--- src/rtl/column_approx_mult_seq_if.sv ---
// Operand/result handshake bundle for the sequential column-truncated multiplier.
// The master drives operands and out_ready; the slave returns in_ready, out_valid and z.
interface column_approx_mult_seq_if #(
  parameter int WIDTH = 8
);
  localparam int TW = $clog2(WIDTH + 1);

  logic                 in_valid;
  logic                 in_ready;
  logic [WIDTH-1:0]     x;
  logic [WIDTH-1:0]     y;
  logic [TW-1:0]        theta;
  logic                 out_valid;
  logic                 out_ready;
  logic [2*WIDTH-1:0]   z;

  modport master (
    output in_valid, x, y, theta, out_ready,
    input  in_ready, out_valid, z
  );

  modport slave (
    input  in_valid, x, y, theta, out_ready,
    output in_ready, out_valid, z
  );
endinterface

--- src/rtl/column_approx_mult_seq.sv ---
// Iterative shift-add unsigned multiplier, one partial-product row per cycle, with the
// low max(theta-row,0) bits of x cleared in each row (theta=0 gives the exact product).
module column_approx_mult_seq #(
  parameter int WIDTH = 8
) (
  input  logic                      clk,
  input  logic                      rst_n,
  column_approx_mult_seq_if.slave   bus
);
  localparam int TW = $clog2(WIDTH + 1);
  localparam int CW = $clog2(WIDTH);
  localparam logic [WIDTH:0] ONE = {{WIDTH{1'b0}}, 1'b1};

  typedef enum logic [1:0] {IDLE, BUSY, DONE} state_t;

  state_t               state_q;
  logic                 in_ready_q;
  logic                 out_valid_q;
  logic [2*WIDTH-1:0]   z_q;
  logic [2*WIDTH-1:0]   acc_q;
  logic [CW-1:0]        cnt_q;
  logic [WIDTH-1:0]     x_q;
  logic [WIDTH-1:0]     y_q;
  logic [TW-1:0]        theta_q;

  logic [TW-1:0]        theta_d;
  logic [WIDTH-1:0]     row_d;
  logic [2*WIDTH-1:0]   acc_d;
  logic                 last_d;

  // Row r of the array: x with its low max(theta-r,0) bits cleared, gated by y[r].
  function automatic logic [WIDTH-1:0] trunc_row(input logic [WIDTH-1:0] xv,
                                                 input logic            yb,
                                                 input logic [TW-1:0]   th,
                                                 input logic [CW-1:0]   r);
    int              k;
    logic [WIDTH:0]  low;
    k = int'(th) - int'(r);
    if (k < 0) k = 0;
    low = (ONE << k) - ONE;
    return xv & ~low[WIDTH-1:0] & {WIDTH{yb}};
  endfunction

  always_comb begin
    theta_d = (bus.theta > TW'(WIDTH)) ? TW'(WIDTH) : bus.theta;
    row_d   = trunc_row(x_q, y_q[cnt_q], theta_q, cnt_q);
    acc_d   = acc_q + ({{WIDTH{1'b0}}, row_d} << cnt_q);
    last_d  = (cnt_q == CW'(WIDTH - 1));
  end

  always_ff @(posedge clk) begin
    if (!rst_n) begin
      state_q     <= IDLE;
      in_ready_q  <= 1'b1;
      out_valid_q <= 1'b0;
      z_q         <= '0;
      acc_q       <= '0;
      cnt_q       <= '0;
      x_q         <= '0;
      y_q         <= '0;
      theta_q     <= '0;
    end else begin
      case (state_q)
        IDLE: begin
          if (bus.in_valid) begin
            x_q        <= bus.x;
            y_q        <= bus.y;
            theta_q    <= theta_d;
            acc_q      <= '0;
            cnt_q      <= '0;
            in_ready_q <= 1'b0;
            state_q    <= BUSY;
          end
        end
        BUSY: begin
          acc_q <= acc_d;
          if (last_d) begin
            cnt_q       <= '0;
            z_q         <= acc_d;
            out_valid_q <= 1'b1;
            state_q     <= DONE;
          end else begin
            cnt_q <= cnt_q + CW'(1);
          end
        end
        DONE: begin
          // z is left holding the result after the handshake.
          if (bus.out_ready) begin
            out_valid_q <= 1'b0;
            in_ready_q  <= 1'b1;
            state_q     <= IDLE;
          end
        end
        default: begin
          state_q     <= IDLE;
          in_ready_q  <= 1'b1;
          out_valid_q <= 1'b0;
        end
      endcase
    end
  end

  assign bus.in_ready  = in_ready_q;
  assign bus.out_valid = out_valid_q;
  assign bus.z         = z_q;
endmodule

--- src/flat_wrapper.sv ---
// flat-port wrapper written by rule: the top's interface ports become plain ports
module column_approx_mult_seq_flat 
#(
  parameter int WIDTH = 8
)
  (clk, rst_n, bus_in_valid, bus_x, bus_y, bus_theta, bus_out_ready, bus_in_ready, bus_out_valid, bus_z);
  column_approx_mult_seq_if #(.WIDTH(WIDTH)) bus_i ();
  input  logic clk;
  input  logic rst_n;
  input wire logic [$bits(bus_i.in_valid)-1:0] bus_in_valid;
  input wire logic [$bits(bus_i.x)-1:0] bus_x;
  input wire logic [$bits(bus_i.y)-1:0] bus_y;
  input wire logic [$bits(bus_i.theta)-1:0] bus_theta;
  input wire logic [$bits(bus_i.out_ready)-1:0] bus_out_ready;
  output wire logic [$bits(bus_i.in_ready)-1:0] bus_in_ready;
  output wire logic [$bits(bus_i.out_valid)-1:0] bus_out_valid;
  output wire logic [$bits(bus_i.z)-1:0] bus_z;
  assign bus_i.in_valid = bus_in_valid;
  assign bus_i.x = bus_x;
  assign bus_i.y = bus_y;
  assign bus_i.theta = bus_theta;
  assign bus_i.out_ready = bus_out_ready;
  assign bus_in_ready = bus_i.in_ready;
  assign bus_out_valid = bus_i.out_valid;
  assign bus_z = bus_i.z;
  column_approx_mult_seq #(.WIDTH(WIDTH)) u_core (.clk(clk), .rst_n(rst_n), .bus(bus_i));
endmodule
--- config.mk ---
export PLATFORM = asap7
export DESIGN_NAME = column_approx_mult_seq_flat
export DESIGN_NICKNAME = d
export VERILOG_FILES = /design/src/rtl/column_approx_mult_seq_if.sv /design/src/rtl/column_approx_mult_seq.sv /design/src/flat_wrapper.sv
export SDC_FILE = /design/constraint.sdc
export NUM_CORES = 1
export LEC_CHECK = 0
export BUFFER_PORTS_ARGS = -buffer_cell BUFx4_ASAP7_75t_R
export CAP_MARGIN = 20
export CORE_UTILIZATION = 60
export CORNER = WC
export CTS_CLUSTER_SIZE = 10
export DETAILED_ROUTE_END_ITERATION = 10
export PLACE_DENSITY_LB_ADDON = 0.05
export SYNTH_ARGS = -nofsm -noshare
export SYNTH_HDL_FRONTEND = slang
export SYNTH_SLANG_ARGS = --single-unit
--- constraint.sdc ---
# times in ps, capacitances in fF
create_clock -name clk -period 1065 [get_ports clk]
set_input_delay 53.25 -clock clk [delete_from_list [all_inputs] [get_ports clk]]
set_output_delay 53.25 -clock clk [all_outputs]
set_load 0.5 [all_outputs]
Yosys cells after proc, flatten, opt, wreduce, memory -nomap -nowiden

Cells that the tools add are included.

Word-level logic and storage cells: 56
Bits of input ports: 24
Output and inout bits: 18
Flip-flop bits (word level): 59

$add $sub $neg: 4
Shifts and indexed selects: 2
Equality and inequality tests: 6
Multiplexer cells: 19
Bitwise logic cells: 5
Magnitude comparators: 3
Reduce and logical (&&, ||, !) cells: 8

Operator list:

| kind                                                         | number |
|---|---|
| less-than comparator 32 x 1 -> 1 bit (second input constant) | 1 |
| 2-to-1 mux 32 bit                                            | 1 |
| one-hot mux 16 bit (2 select lines)                          | 1 |
| left shift 1 x 32 -> 8 bit (first input constant)            | 1 |
| adder 16 bit                                                 | 1 |
| bitwise AND 8 bit                                            | 2 |
| 2-to-1 mux 16 bit                                            | 1 |
| left shift 8 x 3 -> 16 bit                                   | 1 |
| AND reduction 3 bit                                          | 3 |
| inverter 8 bit                                               | 1 |
| subtractor 8 x 1 -> 8 bit (second input constant)            | 1 |
| 2-to-1 mux 2 bit                                             | 3 |
| 2-to-1 mux 3 bit                                             | 2 |
| one-hot mux 1 bit (3 select lines)                           | 2 |
| one-hot mux 2 bit (3 select lines)                           | 1 |
| one-hot mux 3 bit (2 select lines)                           | 1 |
| AND reduction 2 bit                                          | 3 |
| 2-to-1 mux 1 bit                                             | 5 |
| subtractor 4 x 3 -> 5 bit                                    | 1 |
| > comparator 4 bit (second input constant)                   | 1 |
| less-than comparator 3 x 4 -> 1 bit (second input constant)  | 1 |
| 2-to-1 mux 4 bit                                             | 1 |
| != test 2 bit (second input constant)                        | 2 |
| adder 3 x 1 -> 3 bit (second input constant)                 | 1 |
| other kinds (8)                                              | 9 |

Longest topological paths before layout

Gate-level depths: netlist of run 1.

Depth after elaboration: 11
Depth in mapped cells: 21

Worst setup path before layout of run 1

No wires, ideal clock.

Path type: reg-to-reg
Start: register u_core.cnt_q[0]
End: register u_core.acc_q[10]
Path buffers: 3
Arrival time: 990.6 ps
Clock period less this slack: 999.0 ps
Library setup time: 8.5 ps
Path slack: 66.0 ps
Stages on the path, launching flop included: 20
Cell sequence: DFFHQNx1 > INVx1 > BUFx2 > NAND2x1 > FAx1 > AO32x1 > AO31x2 > AO32x1 > BUFx2 > AND3x1 > FAx1 > INVx1 > AO22x1 > AO31x2 > NAND3x1 > AO221x1 > AND2x2 > XNOR2x2 > AO32x1 > BUFx2

Word-level cells in the longest chain between the ends: 11

RTL lines:

| element                                 | RTL line                     | source |
|---|---|---|
| start, declared                         | column_approx_mult_seq.sv:21 | `logic [CW-1:0] cnt_q;` |
| start signal, assigned                  | column_approx_mult_seq.sv:83 | `cnt_q <= cnt_q + CW'(1);` |
| subtractor 4 x 3 -> 5 bit               | column_approx_mult_seq.sv:38 | `k = int'(th) - int'(r);` |
| less-than comparator 32 x 1 -> 1 bit    | column_approx_mult_seq.sv:39 | `if (k < 0) k = 0;` |
| 2-to-1 mux 32 bit                       | column_approx_mult_seq.sv:39 |  |
| left shift 1 x 32 -> 8 bit              | column_approx_mult_seq.sv:40 | `low = (ONE << k) - ONE;` |
| subtractor 8 x 1 -> 8 bit               | column_approx_mult_seq.sv:40 |  |
| inverter 8 bit                          | column_approx_mult_seq.sv:41 | `return xv & ~low[WIDTH-1:0] & {WIDTH{yb}};` |
| bitwise AND 8 bit (2 in series)         | column_approx_mult_seq.sv:41 |  |
| left shift 8 x 3 -> 16 bit (*)          | column_approx_mult_seq.sv:47 | `acc_d = acc_q + ({{WIDTH{1'b0}}, row_d} << cnt_q);` |
| adder 16 bit (*)                        | column_approx_mult_seq.sv:47 |  |
| one-hot mux 16 bit (2 select lines) (*) | column_approx_mult_seq.sv:63 | `case (state_q)` |
| end signal, assigned                    | column_approx_mult_seq.sv:57 | `acc_q <= '0;` |
| end signal, assigned                    | column_approx_mult_seq.sv:69 | `acc_q <= '0;` |
| end signal, assigned                    | column_approx_mult_seq.sv:76 | `acc_q <= acc_d;` |
| end, declared                           | column_approx_mult_seq.sv:20 | `logic [2*WIDTH-1:0] acc_q;` |

Mark *: on every way between the ends. The rest lies on a longest branch, timed or not. The select of a mux whose other input is x is not followed.
A chain may end at the register's enable or synchronous reset.

Final worst setup path of run 1

Start: register u_core.cnt_q[1]
End: register u_core.acc_q[14]

The elaborated chain is that of the path after synthesis.

==> flow_summary_export.csv, run 1 <==
group,metric,value,unit
clocking,h-tree-depth,3,
final_layout,num-fill-cells,610,
timing,maxSlewHeadroom,0.3916,
synthesis,ys_seq_area_frac,0.2545,
timing,maxSlewViolCount,0,
final_layout,stdcell_area,71.59,sq um
power,combPwrFrac,0.247,
timing,rsz0062_at_grt,"false",
timing,setup_viol,0,
floorplanning,ios,42,
floorplanning,initial_utilization,0.6065,
job,drv_cap,0,
global_route,grt_first_pass_wirelength,2.106,mm
drt,viasPerCell,7.663,
synthesis,async_reset_ff_frac,0,
global_route,grt_pass1_vias,4541,
timing,clock_skew,9.648,ps
synthesis,syn_area_per_cell,0.1188,sq um
synthesis,yosys_warnings,1,
synthesis,netlist_instances,569,
global_route,grt_max_degree,57,
floorplanning,coreArea,111.5,sq um
timing,hold_viol,0,
clocking,cts.path.max_buffers,2,
power,clock_power_share,0.275,
hold_path,hold_path.class,"in -> reg",
synthesis,synth-simple-area-share,0.2625,
final_layout,final_common_cell,"DFFHQNx1",
synthesis,synth_xor_area_frac,0.05242,
global_route,groute.usage.overall,0.1001,
floorplanning,die-height,12.61,microns
worst_setup_path,worstPathRequired,1160,ps
power,p_leak,0.9798,uW
drt,antenna_left,0,
power,p_sw,34.94,uW
final_layout,drive_above_1_share,0.4263,
clocking,cts_resized,0,
clocking,postCtsSetupBuffers,0,
final_layout,n_antenna_cell,0,
drt,vias,5019,
synthesis,ys_types,42,
synthesis,synth_seq_cells,59,
floorplanning,die_w,12.61,microns
power,power_switching_share,0.3032,
timing,worst_pin_slew,194.7,ps
clocking,cts_hold_buf,1,
worst_setup_path,critPathKind,"reg -> reg",
timing,fin_ws,130.3,ps
timing,timing.final.crit_share,0.8777,
synthesis,synthAdderAreaFrac,0.01769,
clocking,clk_latency,98,ps
power,ir_drop,835.7,uV
synthesis,synth-compound-area-share,0.3037,
clocking,cts.sinks,59,
clocking,cts_tree,"built",
drt,wire_per_inst,1.994,microns
timing,fmax,1070,MHz
outcome,status,"completed",
floorplanning,die-area,159.1,sq um
timing,period_needed,934.7,ps
power,p_int,79.32,uW
placed_design,place_area,69.85,sq um
worst_setup_path,path_max_fanout,11,
placed_design,numPortBuffers,41,
power,powerDensity,1610,mW/mm^2
floorplanning,rows,39,
global_route,gr-total-overflow,0,
worst_setup_path,critPathLaunchType,"register",
drt,remaining_drc_errors,0,
placed_design,place_congestion,0.5922,
power,power_frac_seq,0.478,
drt,route.final.wire_length,1.306,mm
clocking,clockRootBuffer,"BUFx2",
placed_design,post-place-ws,138.7,ps
synthesis,synth_comb_area_leader,"compound AO/OA/AOI/OAI gates",
clocking,numCtsBuffers,9,
final_layout,final_cell_mix,"DFFHQNx1, INVx1, OA211x2",
worst_setup_path,cp.arrival,1030,ps
final_layout,area_growth,5.910,%
synthesis,synthFlopType,"DFFHQNx1",
drt,dr.pass1.iters,4,
timing,final.setup.tns,0,ps
worst_setup_path,endpoint_kind,"register",
synthesis,synth_nets,595,
synthesis,post_synth_instance_area,67.59,sq um
clocking,path_clk_slew,45,ps
final_layout,fin_nets,598,
drt,drt_iter0_markers,89,
placed_design,dpl.hpwl,972.6,microns
## worst max-delay path: stages, from the launching register on
cell      delay (ps)
DFFHQNx1         145
FAx1              65
XNOR2x2           73
NAND2x1           18
AO32x1            79
AND5x1            86
AND3x1            59
FAx1              44
INVx1             30
AO22x1            44
AO31x2            40
NAND3x1           22
AO221x1           52
AO21x1            62
OA211x2           63
AO221x1           48
## synthesized netlist by cell type (2+ instances only)
library cell,count,share of area
OR4x1,4,0.0060
INVx1,55,0.036
OA31x2,4,0.013
BUFx3,8,0.010
OAI21x1,11,0.019
AND4x1,11,0.017
MAJx2,6,0.012
AO31x2,6,0.021
XNOR2x2,19,0.045
NOR2x1,17,0.022
AO22x1,6,0.012
NAND3x1,3,0.0071
NOR3x1,3,0.0071
OA211x2,47,0.081
NAND2x1,33,0.043
OAI22x1,6,0.013
FAx1,2,0.0060
AO32x1,13,0.022
AND3x1,40,0.052
OR3x1,17,0.022
DFFHQNx1,59,0.25
BUFx2,55,0.059
OA21x2,23,0.035
AOI221x1,4,0.012
XOR2x2,2,0.0047
AND5x1,4,0.0069
AOI21x1,10,0.017
AND2x2,43,0.056
AO221x1,7,0.015
INVx2,2,0.0017
AO21x1,23,0.030
OR2x2,16,0.021
## routing by layer
metal  vias up  part of all wire  track usage  wire [microns]
M1        1997                 -            -               -
M2        2746              0.38       0.2192             495
M3         237              0.52       0.2102             680
M4          39             0.074      0.03083              97
M5           0             0.025      0.02548              33
M6           0                 0            0               0
M7           -                 0            0               0
## state kept, by name (all words and copies together), names as in the netlist
name	flops
u_core.state_q	2
u_core.x_q	8
u_core.bus.z	16
u_core.theta_q	4
u_core.y_q	8
u_core.acc_q	16
u_core.cnt_q	3
u_core.bus.out_valid	1
u_core.bus.in_ready	1
## power by group through the flow
| stage | clock (uW) | combinational, uW | sequential, uW |
|---|---|---|---|
| final | 31.6 | 28.5 | 55.1 |
| after global routing | 34.0 | 29.7 | 55.3 |
| after CTS | 32.0 | 28.1 | 55.1 |
| after detailed placement | 0 | 27.9 | 57.3 |
| after global placement | 0 | 27.7 | 57.3 |
| after floorplan | 0 | 25.7 | 56.9 |
## final cells by class
| class | count | area (sq um) | share of cell area |
|---|---|---|---|
| multi-input combinational | 389 | 43.01 | 0.6008 |
| sequential | 59 | 17.20 | 0.2403 |
| timing repair buffer | 56 | 5.278 | 0.07373 |
| inverter | 57 | 2.522 | 0.03523 |
| tap | 78 | 2.274 | 0.03177 |
| clock buffer | 15 | 1.225 | 0.01711 |
| clock inverter | 1 | 0.07290 | 0.001018 |
## cell families (layout without fill, tap and decap cells)
| family | Yosys count | count (layout) |
|---|---|---|
| adder cells (fa/ha/maj) | 8 | 8 |
| flip-flops | 59 | 59 |
| buffers and inverters | 121 | 129 |
| AO/OA/AOI/OAI | 166 | 166 |
| XOR/XNOR | 22 | 22 |
| AND/OR/NAND/NOR | 193 | 193 |
## per-stage QoR
step | power (uW) | hold slack (ps) | utilization | std cells
finish | 115.2 | 11.75 | 0.6423 | 655
global route | 119.0 | 0.3404 | 0.6423 | 655
CTS | 115.3 | 5.233 | 0.6391 | 650
detailed placement | 85.26 | 102.5 | 0.6268 | 633
global placement | 85.06 | 101.8 | 0.6268 | 633
floorplan | 82.68 | 71.16 | - | 569
## worst paths after layout
| kind | start | end | slack [ps] | depth (start not counted) |
|---|---|---|---|---|
| setup / recovery | u_core.cnt_q[1] | u_core.acc_q[14] | 130 | 15 |
| hold / removal | bus_y[7] | u_core.y_q[7] | 12 | 2 |
| setup reg to reg | u_core.cnt_q[1] | u_core.acc_q[14] | 130 | 15 |
| hold reg to reg | u_core.acc_q[5] | u_core.acc_q[5] | 103 | 2 |
(Power assumes the default switching activity.)
==> run 2, diff against run 1 <==
--- a/config.mk
+++ b/config.mk
@@ -5,6 +5,7 @@
 export SDC_FILE = /design/constraint.sdc
 export NUM_CORES = 1
 export LEC_CHECK = 0
+export ABC_AREA = 1
 export BUFFER_PORTS_ARGS = -buffer_cell BUFx4_ASAP7_75t_R
 export CAP_MARGIN = 20
 export CORE_UTILIZATION = 60
==> run 2 against run 1 <==
Synthesized cell count rose by 26%. Core utilization increased by 2.8 points. Total power increased by 27%. Flip-flop and latch count unchanged. Largest power group unchanged. Highest routed layer unchanged. Worst hold slack got worse by 4.8 ps. Sequential share of layout area down 4.4 points.
==> flow_summary_export.csv, run 2 <==
group,metric,value,unit
timing,period_needed,931.1,ps
synthesis,synth_commonest_cells,"INVx1, AOI21x1, OAI21x1",
worst_setup_path,critPathLaunchType,"register",
synthesis,synth_xor_area_frac,0.02777,
timing,timing.final.crit_share,0.8743,
synthesis,netlist_instances,718,
final_layout,final_cell_mix,"INVx1, AOI21x1, OAI21x1",
timing,clock_skew,6.927,ps
floorplanning,coreArea,131.0,sq um
clocking,cts_tree,"built",
synthesis,syn_area_per_cell,0.1126,sq um
synthesis,synth_top_area_share,0.2128,
drt,wl_m2,712,microns
synthesis,yosys_warnings,1,
job,drv_cap,0,
synthesis,yosys-top-cells-area,"DFFHQNx1, AOI21x1, OAI21x1",
global_route,grt_max_degree,37,
timing,maxSlewViolCount,0,
outcome,status,"completed",
synthesis,synth_seq_cells,59,
timing,maxSlewHeadroom,0.3138,
timing,rsz0062_at_grt,"false",
timing,fin_ws,133.9,ps
timing,fmax,1074,MHz
floorplanning,die-height,13.61,microns
clocking,path_clk_slew,31,ps
global_route,gr-total-overflow,0,
worst_setup_path,cp.arrival,999,ps
final_layout,drive_above_1_share,0.2341,
worst_setup_path,worstPathCellList,"BUFx2 > XNOR2x2 > INVx1 > OAI22x1 > NAND2x1 > OAI21x1 > NAND3x1 > NOR2x1 > FAx1 > INVx1 > NAND3x1 > OAI21x1 > AOI21x1 > NOR2x1 > NOR3x1 > OAI21x1 > AOI21x1",
timing,final.setup.tns,0,ps
floorplanning,ios,42,
drt,routed-wl-m4,170,microns
power,ir_drop,642.1,uV
synthesis,ys_seq_area_frac,0.2128,
drt,drt_iter0_markers,75,
synthesis,async_reset_ff_frac,0,
drt,wire_per_inst,2.018,microns
worst_setup_path,slowest_stage,"DFFHQNx2",
synthesis,synth_nets,744,
synthesis,post_synth_instance_area,80.86,sq um
clocking,clockRootBuffer,"BUFx4",
timing,hold_viol,0,
worst_setup_path,worstReg2RegEnd,"u_core.acc_q[14]",
timing,hold_ws,6.912,ps
clocking,clk_latency,94,ps
synthesis,synth-compound-area-share,0.3693,
placed_design,place_congestion,0.5971,
floorplanning,rows,42,
timing,worst_pin_slew,219.6,ps
synthesis,synthFlopType,"DFFHQNx1",
synthesis,synthAdderAreaFrac,0.005049,
drt,route.final.wire_length,1.695,mm
power,p_total,146.8,uW
global_route,groute.usage.overall,0.1172,
synthesis,synth-simple-area-share,0.2762,
synthesis,ys_types,34,
drt,viasPerCell,7.194,
clocking,numCtsBuffers,9,
clocking,cts.sinks,59,
floorplanning,die-area,185.2,sq um
placed_design,numPortBuffers,41,
placed_design,post-place-ws,140.2,ps
floorplanning,initial_utilization,0.6170,
worst_setup_path,critPathKind,"reg -> reg",
drt,antenna_left,0,
worst_setup_path,max_stage_delay,131,ps
clocking,cts.path.max_buffers,2,
timing,setup_viol,0,
worst_setup_path,r2r_start,"u_core.cnt_q[0]",
worst_setup_path,crit_top_cell,"OAI21x1",
final_layout,n_antenna_cell,0,
clocking,h-tree-depth,3,
hold_path,hold_path.class,"in -> reg",
placed_design,dpl.hpwl,1.340,mm
worst_setup_path,path_max_fanout,19,
final_layout,area_growth,8.582,%
drt,vias,6043,
worst_setup_path,ff2ff_setup_slack,134,ps
drt,route.m3.wl,774,microns
synthesis,synth_comb_area_leader,"compound AO/OA/AOI/OAI gates",
final_layout,fin_nets,777,
synthesis,yosysTopAreaCell,"DFFHQNx1",
final_layout,final_common_cell,"INVx1",
worst_setup_path,worstPathRequired,1133,ps
hold_path,min_to,"u_core.theta_q[1]",
worst_setup_path,rr_worst_depth,17,
synthesis,yosysMostFrequentCell,"INVx1",
floorplanning,die_w,13.61,microns
power,p_leak,1.125,uW
global_route,grt_first_pass_wirelength,2.733,mm
drt,dr.pass1.iters,4,
global_route,grt_pass1_vias,5535,
hold_path,hold_path_depth,2,
worst_setup_path,endpoint_kind,"register",
power,powerDensity,1672,mW/mm^2
drt,remaining_drc_errors,0,
hold_path,hp-start,"bus_theta[1]",
## run 2: cell types whose count changed after synthesis, moves of 31 or more
cell	change
AND3x1	-32
AOI21x1	+93
INVx1	+57
NAND2x1	+31
NOR2x1	+56
OA211x2	-40
OAI21x1	+66
## run 2: cell families (layout without fill, tap and decap cells)
logic type | count (synthesis) | after routing
AO/OA/AOI/OAI | 265 | 265
flip-flops | 59 | 59
AND/OR/NAND/NOR | 217 | 217
adder cells (fa/ha/maj) | 2 | 2
XOR/XNOR | 14 | 14
buffers and inverters | 161 | 199
## run 2: critical path: cells and delay by family, from the launching register on
family | cells | cell delay (ps)
adder cells (fa/ha/maj) | 1 | 54
XOR/XNOR | 1 | 96
flip-flops | 1 | 131
AO/OA/AOI/OAI | 6 | 179
buffers and inverters | 3 | 199
AND/OR/NAND/NOR | 6 | 242
## run 2: worst max path at each step
stage	from	cells past startpoint	end
final	u_core.cnt_q[0]	17	u_core.acc_q[14]
after global placement	u_core.cnt_q[0]	17	u_core.acc_q[8]
after detailed placement	u_core.cnt_q[0]	17	u_core.acc_q[14]
after global routing	u_core.cnt_q[0]	17	u_core.acc_q[14]
after CTS	u_core.cnt_q[0]	17	u_core.acc_q[14]
after floorplan	u_core.cnt_q[0]	19	u_core.acc_q[8]
## run 2: stage by stage
stage                     instance area, sq um  cells    util
after floorplan                          80.86    718       -
after global placement                   85.15    815  0.6498
after detailed placement                 85.15    815  0.6498
after CTS                                87.14    831  0.6650
after global routing                     87.80    840  0.6700
final                                    87.80    840  0.6700
## run 2: per-layer routing
layer	vias to the layer above	share of wire	track usage
M4	37	0.10	0.02449
M7	-	0	0
M3	310	0.46	0.2144
M1	2401	-	-
M5	0	0.021	0.03016
M6	0	0	0
M2	3295	0.42	0.3036
## run 2: layout make-up
type / instances / area (sq um)
well taps: 84 / 2.449
clock buffers: 14 / 1.823
inverters: 121 / 5.540
repair buffers: 62 / 5.715
flip-flops and latches: 59 / 17.25
multi-input cells: 498 / 54.85
fillers: 782 / 43.24
clock inverters: 2 / 0.1750
## run 2: report_power, final
group	internal, uW	switching [uW]	leakage (uW)
clock	25.8	20.6	0.0356
sequential	54.1	2.21	0.157
combinational	15.5	27.5	0.933
## run 2: what timing repair did
action,4_1_cts,5_1_grt
setup buffers,0,0
gates resized for setup,0,0
hold buffers,0,9
endpoints found under the hold margin,0,9
==> run 3, diff against run 2 <==
--- a/config.mk
+++ b/config.mk
@@ -10,6 +10,7 @@
 export CAP_MARGIN = 20
 export CORE_UTILIZATION = 60
 export CORNER = WC
+export CTS_BUF_LIST = BUFx2_ASAP7_75t_R BUFx4_ASAP7_75t_R BUFx8_ASAP7_75t_R
 export CTS_CLUSTER_SIZE = 10
 export DETAILED_ROUTE_END_ITERATION = 10
 export PLACE_DENSITY_LB_ADDON = 0.05
==> run 3 against run 2 <==
Die area stayed put. Largest cell class unchanged. Routed wire length shrank 0.47%. Critical path depth stayed put. Non-clock buffer count up 1. Sequential power is essentially flat. Setup slack got worse by 0.33 ps.
==> flow_summary_export.csv, run 3 (synthesized netlist as in run 2, its figures left out) <==
group,metric,value,unit
outcome,status,"completed",
power,p_leak,1.116,uW
timing,maxSlewViolCount,0,
worst_setup_path,rr_worst_depth,17,
worst_setup_path,path_max_fanout,19,
power,p_int,86.74,uW
worst_setup_path,endpoint_kind,"register",
timing,timing.final.crit_share,0.8746,
global_route,grt_pass1_vias,5534,
power,power_switching_share,0.3628,
power,powerDensity,1577,mW/mm^2
hold_path,hold_path_depth,2,
timing,hold_viol,0,
floorplanning,initial_utilization,0.6170,
timing,clock_skew,6.618,ps
clocking,numCtsBuffers,9,
floorplanning,coreArea,131.0,sq um
drt,viasPerCell,7.147,
floorplanning,die_w,13.61,microns
timing,rsz0062_at_grt,"false",
drt,vias,6011,
clocking,cts.path.max_buffers,2,
final_layout,final_cell_mix,"INVx1, AOI21x1, OAI21x1",
timing,period_needed,931.5,ps
clocking,h-tree-depth,3,
final_layout,final_common_cell,"INVx1",
worst_setup_path,critPathLaunchType,"register",
worst_setup_path,critPathKind,"reg -> reg",
worst_setup_path,ff2ff_setup_slack,134,ps
drt,routed-wl-m4,174,microns
global_route,groute.usage.overall,0.1172,
clocking,cts.sinks,59,
floorplanning,ios,42,
clocking,clk_latency,93,ps
final_layout,stdcell_area,87.44,sq um
clocking,cts_resized,0,
floorplanning,die-area,185.2,sq um
drt,route.m3.wl,763,microns
drt,antenna_left,0,
clocking,cts_hold_buf,0,
global_route,grt_max_degree,37,
floorplanning,die-height,13.61,microns
worst_setup_path,worstReg2RegEnd,"u_core.acc_q[14]",
hold_path,hold_path.class,"in -> reg",
worst_setup_path,cp.arrival,999,ps
drt,dr.pass1.iters,3,
final_layout,drive_above_1_share,0.2351,
worst_setup_path,worstPathRequired,1132,ps
worst_setup_path,r2r_start,"u_core.cnt_q[0]",
placed_design,place_area,85.15,sq um
final_layout,n_antenna_cell,0,
power,ir_drop,580.7,uV
timing,setup_viol,0,
global_route,grt_first_pass_wirelength,2.734,mm
job,drv_cap,0,
drt,drt_iter0_markers,87,
clocking,cts_tree,"built",
timing,maxSlewHeadroom,0.3076,
global_route,gr-total-overflow,0,
power,clock_power_share,0.272,
clocking,path_clk_slew,31,ps
power,power_frac_seq,0.409,
drt,wire_per_inst,2.006,microns
placed_design,numPortBuffers,41,
timing,final.setup.tns,0,ps
clocking,postCtsSetupBuffers,0,
timing,fmax,1074,MHz
placed_design,place_congestion,0.5971,
placed_design,dpl.hpwl,1.340,mm
drt,route.final.wire_length,1.687,mm
drt,wl_m2,713,microns
hold_path,hp-start,"bus_theta[1]",
final_layout,area_growth,8.132,%
drt,remaining_drc_errors,0,
power,combPwrFrac,0.319,
final_layout,finish.utilization,0.6672,
hold_path,min_to,"u_core.theta_q[1]",
clocking,clockRootBuffer,"BUFx4",
timing,worst_pin_slew,221.6,ps
power,p_sw,50.03,uW
final_layout,fin_nets,778,
floorplanning,rows,42,
==> run 3: worst max path at each step <==
stage / start / endpoint / slack (ps) / depth (start not counted)
after floorplan: u_core.cnt_q[0] / u_core.acc_q[8] / 220 / 19
after global placement: u_core.cnt_q[0] / u_core.acc_q[8] / 155 / 17
after detailed placement: u_core.cnt_q[0] / u_core.acc_q[14] / 140 / 17
after CTS: u_core.cnt_q[0] / u_core.acc_q[14] / 135 / 17
after global routing: u_core.cnt_q[0] / u_core.acc_q[14] / 96 / 17
final: u_core.cnt_q[0] / u_core.acc_q[14] / 134 / 17
==> run 3: worst max-delay path, stage by stage, from the launching register on <==
cell and delay (ps):
DFFHQNx2 131, BUFx2 116, XNOR2x2 96, INVx1 40, OAI22x1 35, NAND2x1 27
OAI21x1 24, NAND3x1 56, NOR2x1 56, FAx1 53, INVx1 42, NAND3x1 37
OAI21x1 33, AOI21x1 44, NOR2x1 35, NOR3x1 31, OAI21x1 21, AOI21x1 22
==> run 3: power by group through the flow <==
| stage | Combinational (uW) | Sequential, uW | Clock, uW |
|---|---|---|---|
| after global routing | 46.1 | 56.6 | 39.8 |
| after floorplan | 38.7 | 57.7 | 0 |
| after CTS | 43.3 | 56.4 | 37.9 |
| final | 44.0 | 56.5 | 37.5 |
| after detailed placement | 43.2 | 58.4 | 0 |
| after global placement | 42.7 | 58.4 | 0 |
==> run 3: metrics by stage <==
stage	power [uW]	worst slack, ps	std cells	hold slack (ps)
finish	137.9	133.5	841	7.116
global route	142.5	96.47	841	0.5530
CTS	137.6	135.5	831	2.983
detailed placement	101.6	140.2	815	78.17
global placement	101.1	154.8	815	76.39
floorplan	96.39	219.8	718	70.39
==> run 3: layer usage <==
layer  GRT usage  up-vias  share of wire
M6             0        0              0
M5       0.03016        0          0.021
M7             0        -              0
M4       0.02449       32           0.10
M1             -     2403              -
M2        0.3044     3273           0.42
M3        0.2139      303           0.45
==> run 3: final cells by class <==
cell class | instances | area [sq um]
multi-input combinational | 498 | 54.85
tap | 84 | 2.449
timing repair buffer | 63 | 5.788
clock buffer | 12 | 1.239
inverter | 121 | 5.540
fill | 785 | 43.61
clock inverter | 4 | 0.3208
sequential | 59 | 17.25
